==> src/rtl/alu_seq.sv <==
// alu_seq: registered ALU with a valid/ready handshake.
// It covers the 8 base ops plus SLTU, iterative shifts (one bit per cycle)
// and an iterative shift-add multiply. Flags: carryout, zero, overflow, illegal.
// Ports: clk, reset_n (async, active low); in_valid/in_ready, command, operandA, operandB;
//        out_valid/out_ready, result, carryout, zero, overflow, illegal.
// Optional: define ALU_SEQ_FLUSH_EN to add the flush input (aborts BUSY/DONE).
module alu_seq #(
  parameter int WIDTH   = 32,
  parameter int SHAMT_W = 5
) (
  input  logic               clk,
  input  logic               reset_n,
`ifdef ALU_SEQ_FLUSH_EN
  input  logic               flush,
`endif
  input  logic               in_valid,
  output logic               in_ready,
  input  logic [3:0]         command,
  input  logic [WIDTH-1:0]   operandA,
  input  logic [WIDTH-1:0]   operandB,
  output logic               out_valid,
  input  logic               out_ready,
  output logic [WIDTH-1:0]   result,
  output logic               carryout,
  output logic               zero,
  output logic               overflow,
  output logic               illegal
);

  localparam int CNT_W = SHAMT_W + 1;

  localparam logic [3:0] C_ADD  = 4'b0000;
  localparam logic [3:0] C_SUB  = 4'b0001;
  localparam logic [3:0] C_XOR  = 4'b0010;
  localparam logic [3:0] C_SLT  = 4'b0011;
  localparam logic [3:0] C_AND  = 4'b0100;
  localparam logic [3:0] C_NAND = 4'b0101;
  localparam logic [3:0] C_NOR  = 4'b0110;
  localparam logic [3:0] C_OR   = 4'b0111;
  localparam logic [3:0] C_SLTU = 4'b1000;
  localparam logic [3:0] C_SLL  = 4'b1001;
  localparam logic [3:0] C_SRL  = 4'b1010;
  localparam logic [3:0] C_SRA  = 4'b1011;
  localparam logic [3:0] C_MUL  = 4'b1100;

  typedef enum logic [1:0] {
    IDLE = 2'd0,
    BUSY = 2'd1,
    DONE = 2'd2
  } state_e;

  state_e             state_q, state_d;
  logic [3:0]         op_q, op_d;
  logic [WIDTH-1:0]   a_q, a_d;
  logic [WIDTH-1:0]   hi_q, hi_d;
  logic [WIDTH-1:0]   lo_q, lo_d;
  logic [CNT_W-1:0]   cnt_q, cnt_d;
  logic [WIDTH-1:0]   result_q, result_d;
  logic               carry_q, carry_d;
  logic               zero_q, zero_d;
  logic               ovf_q, ovf_d;
  logic               ill_q, ill_d;

  logic               flush_w;
  logic               accept;

`ifdef ALU_SEQ_FLUSH_EN
  assign flush_w = flush;
`else
  assign flush_w = 1'b0;
`endif

  assign in_ready  = (state_q == IDLE);
  assign out_valid = (state_q == DONE);
  assign accept    = in_valid & in_ready & ~flush_w;

  assign result    = result_q;
  assign carryout  = carry_q;
  assign zero      = zero_q;
  assign overflow  = ovf_q;
  assign illegal   = ill_q;

  // Single-cycle datapath on the live request inputs.
  logic             is_sub;
  logic [WIDTH-1:0] b_eff;
  logic [WIDTH:0]   sum;
  logic             add_ovf;
  logic             slt;
  logic [WIDTH-1:0] alu_res;
  logic             alu_carry;
  logic             alu_ovf;
  logic             alu_ill;

  assign is_sub  = (command == C_SUB);
  assign b_eff   = is_sub ? ~operandB : operandB;
  assign sum     = {1'b0, operandA} + {1'b0, b_eff}
                 + {{WIDTH{1'b0}}, is_sub};
  assign add_ovf = (operandA[WIDTH-1] == b_eff[WIDTH-1])
                 & (sum[WIDTH-1] != operandA[WIDTH-1]);
  // Direct signed compare: immune to A-B overflow.
  assign slt     = $signed(operandA) < $signed(operandB);

  always_comb begin
    alu_res   = '0;
    alu_carry = 1'b0;
    alu_ovf   = 1'b0;
    alu_ill   = 1'b0;
    case (command)
      C_ADD, C_SUB: begin
        alu_res   = sum[WIDTH-1:0];
        alu_carry = sum[WIDTH];
        alu_ovf   = add_ovf;
      end
      C_XOR:  alu_res = operandA ^ operandB;
      C_SLT:  alu_res = {{(WIDTH-1){1'b0}}, slt};
      C_AND:  alu_res = operandA & operandB;
      C_NAND: alu_res = ~(operandA & operandB);
      C_NOR:  alu_res = ~(operandA | operandB);
      C_OR:   alu_res = operandA | operandB;
      C_SLTU: alu_res = {{(WIDTH-1){1'b0}}, operandA < operandB};
      C_SLL, C_SRL, C_SRA, C_MUL: alu_res = '0;
      default: alu_ill = 1'b1;
    endcase
  end

  // Iterative step: one shift bit or one shift-add multiply bit.
  logic [WIDTH:0]   mul_sum;
  logic [WIDTH-1:0] step_hi;
  logic [WIDTH-1:0] step_lo;

  assign mul_sum = {1'b0, hi_q}
                 + (lo_q[0] ? {1'b0, a_q} : {(WIDTH+1){1'b0}});

  always_comb begin
    step_hi = hi_q;
    step_lo = lo_q;
    case (op_q)
      C_SLL: step_lo = {lo_q[WIDTH-2:0], 1'b0};
      C_SRL: step_lo = {1'b0, lo_q[WIDTH-1:1]};
      C_SRA: step_lo = {lo_q[WIDTH-1], lo_q[WIDTH-1:1]};
      C_MUL: begin
        step_hi = mul_sum[WIDTH:1];
        step_lo = {mul_sum[0], lo_q[WIDTH-1:1]};
      end
      default: ;
    endcase
  end

  logic is_shift_cmd;
  logic [SHAMT_W-1:0] shamt;

  assign is_shift_cmd = (command == C_SLL) | (command == C_SRL)
                      | (command == C_SRA);
  assign shamt        = operandB[SHAMT_W-1:0];

  always_comb begin
    state_d  = state_q;
    op_d     = op_q;
    a_d      = a_q;
    hi_d     = hi_q;
    lo_d     = lo_q;
    cnt_d    = cnt_q;
    result_d = result_q;
    carry_d  = carry_q;
    zero_d   = zero_q;
    ovf_d    = ovf_q;
    ill_d    = ill_q;

    unique case (state_q)
      IDLE: begin
        if (accept) begin
          op_d  = command;
          a_d   = operandA;
          hi_d  = '0;
          lo_d  = operandA;
          cnt_d = {1'b0, shamt};
          if (is_shift_cmd && shamt == '0) begin
            state_d  = DONE;
            result_d = operandA;
            carry_d  = 1'b0;
            ovf_d    = 1'b0;
            ill_d    = 1'b0;
            zero_d   = (operandA == '0);
          end else if (is_shift_cmd) begin
            state_d = BUSY;
          end else if (command == C_MUL) begin
            lo_d    = operandB;
            cnt_d   = CNT_W'(WIDTH);
            state_d = BUSY;
          end else begin
            state_d  = DONE;
            result_d = alu_res;
            carry_d  = alu_carry;
            ovf_d    = alu_ovf;
            ill_d    = alu_ill;
            zero_d   = (alu_res == '0);
          end
        end
      end
      BUSY: begin
        hi_d  = step_hi;
        lo_d  = step_lo;
        cnt_d = cnt_q - 1'b1;
        // Result is published only on the final step.
        if (cnt_q == CNT_W'(1)) begin
          state_d  = DONE;
          result_d = step_lo;
          carry_d  = 1'b0;
          ill_d    = 1'b0;
          zero_d   = (step_lo == '0);
          ovf_d    = (op_q == C_MUL) && (step_hi != '0);
        end
      end
      DONE: begin
        if (out_ready) state_d = IDLE;
      end
      default: state_d = IDLE;
    endcase

    // Abort keeps the previously presented result and flags.
    if (flush_w && state_q != IDLE) begin
      state_d  = IDLE;
      result_d = result_q;
      carry_d  = carry_q;
      zero_d   = zero_q;
      ovf_d    = ovf_q;
      ill_d    = ill_q;
    end
  end

  always_ff @(posedge clk or negedge reset_n) begin
    if (!reset_n) begin
      state_q  <= IDLE;
      op_q     <= '0;
      a_q      <= '0;
      hi_q     <= '0;
      lo_q     <= '0;
      cnt_q    <= '0;
      result_q <= '0;
      carry_q  <= 1'b0;
      zero_q   <= 1'b0;
      ovf_q    <= 1'b0;
      ill_q    <= 1'b0;
    end else begin
      state_q  <= state_d;
      op_q     <= op_d;
      a_q      <= a_d;
      hi_q     <= hi_d;
      lo_q     <= lo_d;
      cnt_q    <= cnt_d;
      result_q <= result_d;
      carry_q  <= carry_d;
      zero_q   <= zero_d;
      ovf_q    <= ovf_d;
      ill_q    <= ill_d;
    end
  end

endmodule

==> config.mk <==
export PLATFORM = ihp-sg13g2
export DESIGN_NAME = alu_seq
export DESIGN_NICKNAME = d
export VERILOG_FILES = /design/src/rtl/alu_seq.sv
export SDC_FILE = /design/constraint.sdc
export NUM_CORES = 1
export LEC_CHECK = 0
export BUFFER_PORTS_ARGS = -buffer_cell sg13g2_buf_2
export CAP_MARGIN = 0
export CORE_AREA = 20 20 265 366
export DETAILED_ROUTE_END_ITERATION = 8
export DIE_AREA = 0 0 285 386
export GPL_ROUTABILITY_DRIVEN = 1
export SYNTH_ARGS = -nofsm -noshare
export SYNTH_HDL_FRONTEND = slang
export SYNTH_SLANG_ARGS = --single-unit
export TNS_END_PERCENT = 20
==> constraint.sdc <==
create_clock -name clk -period 5.4 [get_ports clk]
set_input_delay 0.27 -clock clk [delete_from_list [all_inputs] [get_ports clk]]
set_output_delay 0.27 -clock clk [all_outputs]
set_load 0.1 [all_outputs]
==> flow_metrics.tcl, run 1 <==
set metrics [dict create \
    p_seq_share_pct 34.0 \
    seq_area_frac_synth_pct 22.89 \
    tightest_slew_ps 551.6 \
    via_count 20310 \
    max_slew_margin_pct 78.00 \
    p_sw_share_pct 38.22 \
    reg2reg_from "lo_q[0]$_DFFE_PN0P_" \
    power-per-cell-area_nw_per_um2 199.4 \
    synth_top_area_cell "dfrbpq_1" \
    cts.hold.buffers_added 0 \
    ios 110 \
    cts_root_buf "buf_16" \
    yosysMostFrequentCell "nand2_1" \
    wl_metal3_mm 34.43 \
    ys_top_cells_by_area "dfrbpq_1 23%, o21ai_1 8.9%, nand2_1 8.5%" \
    grt_pass1_wl_mm 133.3 \
    fin_skew_ps 12.20 \
    netlist_area_um2 30820 \
    synthFlopType "dfrbpq_1" \
    synth_commonest_cells "359 x nand2_1, 301 x buf_1, 301 x o21ai_1" \
    syn_nets 2735 \
    num_antenna_cells 0 \
    status "finished with violations" \
    drt_iter0_markers 1891 \
    postCtsSetupRepairBufs 0 \
    hpwl_mm 74.12 \
    dieArea_um2 110000 \
    gr-total-overflow 0 \
    hp-class "primary input to flop" \
    postSynthAreaPerCell_um2 11.58 \
    clockPowerShare_pct 27.1 \
    final_area_um2 33360 \
    place.gp.congestion 0.5540 \
    syn2layout_area_growth_pct 8.217 \
    max_clock_freq_mhz 254.3 \
    antenna_found_initial 0 \
    initial_core_util_pct 37.01 \
    drt_first_pass_iters 6 \
    min_from "out_ready" \
    clk_pin_slew_ps 20 \
    period_share_pct 72.82 \
    final.setup.tns_ps 0 \
    final_cells 2771 \
    synth-seq-cells 144 \
    path_max_fanout 8 \
    htree_levels 5 \
    p_total_w 0.006651 \
    grt_max_degree 17 \
    critPathRequiredTime_ps 5580 \
    power_frac_comb_pct 38.9 \
    wl_metal2_mm 43.42 \
    switchingPower_w 0.002542 \
    dieHeight_um 386 \
    worstPathArrival_ps 4110 \
    crit_start "command[0]" \
    critPathLaunchType "primary input" \
    drc 0 \
    drive_above_1_share_pct 6.027 \
    period_minus_slack_ps 3933 \
    clk_path_buf_depth 3 \
    maxCapViolations 0 \
    dr_wl_metal4_mm 12.03 \
    synth_warnings 1 \
    setup_viol 0 \
    endpoint "result[30]$_DFFE_PN0P_" \
    rows 90 \
    preCtsSetupSlack_ps 1300 \
    placed_area_um2 31050 \
    syn_inst 2663 \
    grt_pass1_vias 18210 \
    viasPerCell 7.331 \
    r2r_setup_slack_ps 1620 \
    r2r-end "overflow$_DFFE_PN0P_" \
    grt_setup_unrepaired "no" \
    synth_cell_types 35 \
    grtUsageTotal_pct 10.51 \
    vdd_drop_max_mv 14.49 \
    cts_resized 0 \
    dp_cells 2706 \
    portBuffers 109 \
    fin_nets 2829 \
    path_class "primary input to flop" \
    p_int_w 0.004106 \
    cp-end-kind "flop" \
    cts_made_buffers 49 \
    slew_violations 0 \
    hold_viol 0 \
    wl_per_cell_um 32.45 \
    synth_top_area_share_pct 22.89 \
    post-route-worst-setup-slack_ps 1468 \
    wl_mm 89.93 \
    drv_fanout 1 \
    core_um2 83280 \
    tap_cells 0 \
    cts_num_sinks 144 \
    ant_nets 0 \
    violations "fanout limit" \
    power.leakage_nw 3260 \
    reg2regPathDepth 21 \
    clk_latency_ps 300 \
    cts_tree "built" \
    die_w_um 285 \
]
-- worst max-delay path, cell delays in order --
cell and delay (ps):
buf_2 70, buf_1 160, nor2b_1 330, nand2_1 240, buf_1 180, buf_1 170
buf_1 180, buf_1 180, xnor2_1 150, a221oi_1 290, o21ai_1 130, nand4_1 90
a22oi_1 100, nor3_2 210, o21ai_1 170, o21ai_1 120, nand4_1 270, o21ai_1 160
a221oi_1 150, xnor2_1 140, nor2_1 100, nor2_1 70, nor3_1 90, a21o_1 90
-- cell type report --
class | instances | area [µm²]
clock buffers | 49 | 2223
clock inverters | 16 | 87.09
repair buffers | 392 | 3043
multi-input cells | 2057 | 20330
flip-flops and latches | 144 | 7054
inverters | 113 | 616.9
fillers | 5480 | 49920
-- power groups by stage --
stage | Clock [W] | Combinational, W | Sequential [W]
6_report | 0.00180 | 0.00259 | 0.00226
5_1_grt | 0.00187 | 0.00281 | 0.00231
4_1_cts | 0.00181 | 0.00256 | 0.00226
3_5_place_dp | 0 | 0.00254 | 0.00227
3_3_place_gp | 0 | 0.00251 | 0.00226
2_1_floorplan | 0 | 0.00168 | 0.00241
-- sequential cells by signal, summed over array words and instances (netlist names) --
name      cells
a_q          32
carryout      1
cnt_q         6
hi_q         32
illegal       1
lo_q         32
op_q          4
overflow      1
result       32
state_q       2
zero          1
-- per-stage QoR --
| step | util (%) | hold WS (ps) |
|---|---|---|
| after detailed placement | 37.28 | 278.8 |
| after CTS | 40.05 | 113.7 |
| after floorplan | - | 280.2 |
| after global placement | 37.28 | 275.8 |
| final | 40.05 | 172.6 |
| after global routing | 40.05 | 115.7 |
-- worst min path at each step --
stage	end	depth (start not counted)
3_3_place_gp	result[11]$_DFFE_PN0P_	2
4_1_cts	state_q[1]$_DFFE_PN0P_	3
2_1_floorplan	a_q[12]$_DFFE_PN0P_	2
3_5_place_dp	result[21]$_DFFE_PN0P_	2
6_report	state_q[1]$_DFFE_PN0P_	3
5_1_grt	a_q[3]$_DFFE_PN0P_	2
-- placed cells by master (no fill, tap or decap), types with 36 or more instances in the layout --
| master | instances |
|---|---|
| a21o_1 | 73 |
| a21oi_1 | 181 |
| a221oi_1 | 71 |
| a22oi_1 | 152 |
| and2_1 | 61 |
| buf_1 | 283 |
| buf_16 | 49 |
| buf_2 | 109 |
| dfrbpq_1 | 144 |
| inv_1 | 128 |
| nand2_1 | 359 |
| nand2b_1 | 44 |
| nand3_1 | 93 |
| nor2_1 | 183 |
| nor2b_1 | 53 |
| nor3_1 | 92 |
| nor4_1 | 36 |
| o21ai_1 | 301 |
| xnor2_1 | 144 |
| xor2_1 | 66 |
-- logic make-up after synthesis --
logic type	after synthesis	synth area share, %
DFF	144	22.89
muxes	23	1.354
buffers and inverters	462	11.15
xor gates and xnor gates	210	9.891
AOI/OAI and AO/OA	782	26.08
and+or+nand+nor	1042	28.64
-- layer usage --
metal | GRT usage, % | vias up | part of all wire, %
Metal2 | 28.24 | 9520 | 48
Metal4 | 1.527 | 10 | 13
Metal5 | 0 | - | 0.060
Metal3 | 13.96 | 1350 | 38
Metal1 | - | 9433 | -
No activity file was read; power rests on OpenSTA's default activity.
==> run 2: changes to the inputs <==
Settings changed: ABC_AREA set to 1, CORE_AREA 20 20 265 366 to 20 20 237 326, DIE_AREA 0 0 285 386 to 0 0 257 346.
Clock period 5.4 ns to 3.69 ns, I/O delays scaled along.
==> run 2 against run 1 <==
Against the previous run: the run ends with fanout limit, setup timing unresolved; register-to-register slack got worse by 1600 ps; clock-buffer cell count unchanged; sequential power increased by 44%.
==> flow_metrics.tcl, run 2 <==
set metrics [dict create \
    dieHeight_um 346 \
    synth_commonest_cells "308 x nor2_1, 303 x nand2_1, 263 x inv_1" \
    post-route-worst-setup-slack_ps -29.64 \
    wl_mm 69.85 \
    r2r_setup_slack_ps -30 \
    slew_violations 0 \
    multi_input_area_um2 14140 \
    netlist_area_um2 24070 \
    core_um2 65460 \
    max_slew_margin_pct 81.71 \
    grt_setup_unrepaired "yes" \
    maxCapViolations 0 \
    synthFlopType "dfrbpq_1" \
    htree_levels 5 \
    power-per-cell-area_nw_per_um2 346.9 \
    cts_root_buf "buf_16" \
    cts_num_sinks 144 \
    cts.hold.buffers_added 0 \
    seqCellArea_um2 7056 \
    path_class "flop to flop" \
    ys_top_cells_by_area "dfrbpq_1 29%, nor2_1 9.3%, nand2_1 9.1%" \
    fillerInstances 4289 \
    ant_nets 0 \
    num_antenna_cells 0 \
    drc 0 \
    syn2layout_area_growth_pct 14.89 \
    syn_inst 2119 \
    grt_max_degree 17 \
    worstPathArrival_ps 3890 \
    wl_metal2_mm 35.66 \
    drt_iter0_markers 1250 \
    synth-compound-area-share_pct 22.62 \
    synth_xor_area_share_pct 2.654 \
    final_area_um2 27650 \
    critPathLaunchType "flop" \
    final_common_cell "nor2_1" \
    clk_latency_ps 310 \
    wl_per_cell_um 29.56 \
    cts_tree "built" \
    ios 110 \
    viasPerCell 6.665 \
    die_w_um 257 \
    tap_cells 0 \
    period_minus_slack_ps 3720 \
    wl_metal3_mm 26.77 \
    critPathRequiredTime_ps 3860 \
    power.leakage_nw 2481 \
    period_share_pct 100.8 \
    cts_made_buffers 49 \
    cp-end-kind "flop" \
    via_count 15750 \
    dp_cells 2269 \
    max_clock_freq_mhz 268.8 \
    power_frac_comb_pct 38.4 \
    seq_area_frac_synth_pct 29.32 \
    violations "fanout limit, setup timing" \
    synth_cell_types 35 \
    p_int_w 0.005980 \
    vdd_drop_max_mv 5.066 \
    postSynthAreaPerCell_um2 11.36 \
    final_cell_mix "304 x nor2_1, 282 x nand2_1, 279 x inv_1, 230 x o21ai_1, 223 x buf_1" \
    hp-class "primary input to flop" \
    synth_top_area_cell "dfrbpq_1" \
    drv_fanout 1 \
    synth_warnings 1 \
    dieArea_um2 88920 \
    synth_comb_area_leader "simple AND/OR/NAND/NOR gates" \
    p_sw_share_pct 37.62 \
    status "finished with violations" \
    dr_wl_metal4_mm 7.327 \
    final_cells 2363 \
    slowest_delay_ps 220 \
    hold_viol 0 \
    initial_core_util_pct 36.76 \
    tightest_slew_ps 458.5 \
    setup_viol 1 \
    hpwl_mm 57.15 \
    worst-path-buf-inv 1 \
    antenna_found_initial 0 \
    portBuffers 109 \
    clk_pin_slew_ps 20 \
    place.gp.congestion 0.5312 \
    clk_path_buf_depth 3 \
    placed_area_um2 25000 \
    whs_path_depth 3 \
    gr-total-overflow 0 \
    crit_path_frequent_cell "nand2_2" \
    yosysMostFrequentCell "nor2_1" \
    slowest_stage "dfrbpq_2" \
    synth_top_area_share_pct 29.32 \
    grt_pass1_wl_mm 103.8 \
    p_seq_share_pct 33.9 \
    rows 80 \
    synth-simple-area-share_pct 32.94 \
    path_depth 43 \
    synth-seq-cells 144 \
    syn_nets 2191 \
    fin_nets 2421 \
    switchingPower_w 0.003608 \
    clockPowerShare_pct 27.6 \
    fin_skew_ps 17.53 \
    synth_mux_area_share_pct 0.07540 \
    grtUsageTotal_pct 10.17 \
    crit_family "simple AND/OR/NAND/NOR gates" \
    reg2regPathDepth 43 \
    path_max_fanout 4 \
    grt_pass1_vias 14410 \
    drive_above_1_share_pct 10.88 \
    drt_first_pass_iters 4 \
]
[run 2: kinds of logic after synthesis]
kind of cell           count (synthesis)
AND/OR/NAND/NOR                      971
XOR/XNOR                              44
flip-flops                           144
AO/OA/AOI/OAI                        532
buffers and inverters                427
multiplexers                           1
[run 2: per-layer routing]
metal   vias to the layer above  track usage (%)  part of all wire [%]
Metal2                     7267            26.88                    51
Metal4                       11            1.246                    10
Metal5                        -                0                  0.12
Metal1                     7588                -                     -
Metal3                      884            13.96                    38
[run 2: worst paths after layout]
kind                                   startpoint                      to
hold reg to reg            result[12]$_DFFE_PN0P_  result[12]$_DFFE_PN0P_
setup reg to reg              lo_q[0]$_DFFE_PN0P_    overflow$_DFFE_PN0P_
hold / removal                          out_ready  state_q[1]$_DFFE_PN0P_
max in group asynchronous                 reset_n    hi_q[23]$_DFFE_PN0P_
setup / recovery              lo_q[0]$_DFFE_PN0P_    overflow$_DFFE_PN0P_
min in group asynchronous                 reset_n      a_q[1]$_DFFE_PN0P_
[run 2: area by class of cell]
type / count / area share [%]
clock inverters: 16 / 0.3150
multi-input cells: 1548 / 51.14
inverters: 270 / 5.374
repair buffers: 336 / 9.614
flip-flops and latches: 144 / 25.52
clock buffers: 49 / 8.039
[run 2: timing repair]
item | in CTS | in global routing
pin swaps | 1 | 12
endpoints found under the setup margin | 2 | 10
resized for setup | 4 | 29
setup buffers | 7 | 22
cloned | 0 | 0
[run 2: worst register-to-register path, delay by kind of cell (launching register included)]
kind            cells  stage delay [ps]
simple gates       38             2890
compound gates      3              270
flops               1              220
xor+xnor            1              130
buf+inv             1              100
[run 2: metrics by stage]
stage	hold slack (ps)	TNS, ps	util (%)	setup slack (ps)	total power (W)
finish	103.0	-29.64	42.24	-29.64	0.009591
global route	81.78	-1660	42.24	-394.3	0.01006
CTS	48.27	0	41.83	6.683	0.009518
detailed placement	281.3	-106.3	38.19	-56.69	0.006833
global placement	278.8	0	38.19	17.29	0.006766
floorplan	267.9	0	-	415.3	0.005862
[run 2: power by group through the flow]
stage / clock, W / combinational (W) / sequential (W)
after floorplan: 0 / 0.00216 / 0.00370
after global placement: 0 / 0.00351 / 0.00325
after detailed placement: 0 / 0.00357 / 0.00326
after CTS: 0.00266 / 0.00360 / 0.00326
after global routing: 0.00274 / 0.00402 / 0.00331
final: 0.00265 / 0.00369 / 0.00325
==> run 3: changes to the inputs <==
--- a/config.mk
+++ b/config.mk
@@ -10,4 +10,5 @@
 export CAP_MARGIN = 0
 export CORE_AREA = 20 20 237 326
+export CTS_CLUSTER_DIAMETER = 200
 export DETAILED_ROUTE_END_ITERATION = 8
 export DIE_AREA = 0 0 257 346
==> constraint.sdc (replaced) <==
create_clock -name clk -period 3.69 [get_ports clk]
set_input_delay 0.738 -clock clk [delete_from_list [all_inputs] [get_ports clk]]
set_output_delay 0.738 -clock clk [all_outputs]
set_load 0.1 [all_outputs]
==> run 3 against run 2 <==
Against the previous run: the flow still finishes with violations (fanout limit, setup timing); utilization increased by 3.6 points; clock skew fell by 2.2 ps; combinational power rose by 1%; final cell count grew 13%; global-route usage is 0.19 points higher.
==> flow_metrics.tcl, run 3 (synthesis results as in run 2) <==
set metrics [dict create \
    status "finished with violations" \
    violations "fanout limit, setup timing" \
    slew_violations 0 \
    die_w_um 257 \
    clk_pin_slew_ps 20 \
    hp-class "flop to flop" \
    final_cells 2669 \
    drt_iter0_markers 1307 \
    fin_nets 2727 \
    place.gp.congestion 0.5294 \
    ant_nets 0 \
    syn2layout_area_growth_pct 24.75 \
    clk_path_buf_depth 3 \
    fin_skew_ps 15.34 \
    period_minus_slack_ps 4102 \
    hpwl_mm 58.57 \
    switchingPower_w 0.003585 \
    grt_pass1_wl_mm 106.0 \
    path_class "primary input to flop" \
    slowest_stage "nand3_1" \
    critPathRequiredTime_ps 3850 \
    gr-total-overflow 0 \
    grt_setup_unrepaired "yes" \
    grt_max_degree 17 \
    power_frac_comb_pct 38.8 \
    cts_made_buffers 49 \
    final_cell_mix "519 x buf_1, 304 x nor2_1, 285 x nand2_1, 279 x inv_1, 230 x o21ai_1" \
    rows 80 \
    hold_viol 0 \
    via_count 16830 \
    drc 0 \
    antenna_found_initial 0 \
    power-per-cell-area_nw_per_um2 320.7 \
    initial_core_util_pct 36.76 \
    period_share_pct 111.2 \
    drt_first_pass_iters 4 \
    wl_metal2_mm 35.61 \
    p_int_w 0.006041 \
    htree_levels 5 \
    slowest_delay_ps 180 \
    drv_fanout 1 \
    post-route-worst-setup-slack_ps -412.1 \
    viasPerCell 6.305 \
    clockPowerShare_pct 27.6 \
    dieHeight_um 346 \
    dr_wl_metal4_mm 8.899 \
    wl_per_cell_um 26.87 \
    vdd_drop_max_mv 10.90 \
    cp-end-kind "flop" \
    grtUsageTotal_pct 10.36 \
    num_antenna_cells 0 \
    crit_path_frequent_cell "nand2_2" \
    clk_latency_ps 300 \
    dp_cells 2548 \
    wl_metal3_mm 27.14 \
    dieArea_um2 88920 \
    p_sw_share_pct 37.24 \
    tap_cells 0 \
    ios 110 \
    setup_viol 14 \
    cts_root_buf "buf_16" \
    max_slew_margin_pct 76.88 \
    critPathLaunchType "primary input" \
    max_clock_freq_mhz 243.8 \
    final_common_cell "buf_1" \
    drive_above_1_share_pct 10.45 \
    grt_pass1_vias 15170 \
    path_max_fanout 4 \
    final.setup.tns_ps -2935 \
    worstPathArrival_ps 4270 \
    p_seq_share_pct 33.6 \
    wl_mm 71.73 \
    power.leakage_nw 2354 \
    hold_slack_ps 284.6 \
    cts_tree "built" \
    cts.hold.buffers_added 0 \
    tightest_slew_ps 579.7 \
    cts_num_sinks 144 \
    portBuffers 109 \
    maxCapViolations 0 \
    core_um2 65460 \
]
run 3: cell types whose count changed in the layout (fill, tap and decap cells not counted), sizes merged:
cell and change:
buf +306
run 3: layout make-up:
type | count | area [µm²]
Clock buffer | 49 | 2223
Sequential cell | 144 | 7056
Timing Repair Buffer | 642 | 4948
Clock inverter | 16 | 87.09
Fill cell | 4175 | 35440
Inverter | 270 | 1486
Multi-Input combinational cell | 1548 | 14220
run 3: metal layers:
layer   vias to the layer above  track usage, %  part of all wire, %
Metal5                        -               0                 0.12
Metal2                     7601           27.26                   50
Metal3                      987           14.18                   38
Metal4                       17           1.424                   12
Metal1                     8222               -                    -
run 3: critical path: cells and delay by family:
family	cells	cell delay, ps
compound gates	1	60
simple gates	36	3040
buf+inv	4	320
xor+xnor	1	120
run 3: through the flow:
step                cell area, µm²  power (W)  utilization (%)  setup WS, ps
finish                       30020   0.009629            45.86        -412.1
global route                 30020    0.01012            45.86        -679.1
CTS                          29700   0.009555            45.37        -277.0
detailed placement           27040   0.006858            41.30        -692.0
global placement             27040   0.006789            41.30        -553.7
floorplan                    24070   0.005862                -        -137.9
run 3: power groups by stage:
stage	registers, W	clock network [W]	logic, W
after floorplan	0.00370	0	0.00216
after CTS	0.00324	0.00266	0.00366
after global routing	0.00329	0.00275	0.00408
final	0.00324	0.00266	0.00373
after global placement	0.00324	0	0.00355
after detailed placement	0.00325	0	0.00361
run 3: worst paths after layout:
check | slack, ps | to | depth (start not counted) | from
max | -410 | zero$_DFFE_PN0P_ | 42 | command[3]
min | 280 | a_q[20]$_DFFE_PN0P_ | 2 | a_q[20]$_DFFE_PN0P_
max reg2reg | -70 | overflow$_DFFE_PN0P_ | 43 | lo_q[0]$_DFFE_PN0P_
min reg2reg | 280 | a_q[20]$_DFFE_PN0P_ | 2 | a_q[20]$_DFFE_PN0P_
max in group asynchronous | 2060 | lo_q[30]$_DFFE_PN0P_ | 5 | reset_n
min in group asynchronous | 660 | hi_q[2]$_DFFE_PN0P_ | 1 | reset_n
run 3: what timing repair did:
item                                    in CTS  in global routing
pin swaps                                    9                 12
gates resized for setup                     23                 31
setup buffers                               30                 26
endpoints found under the setup margin      13                 23
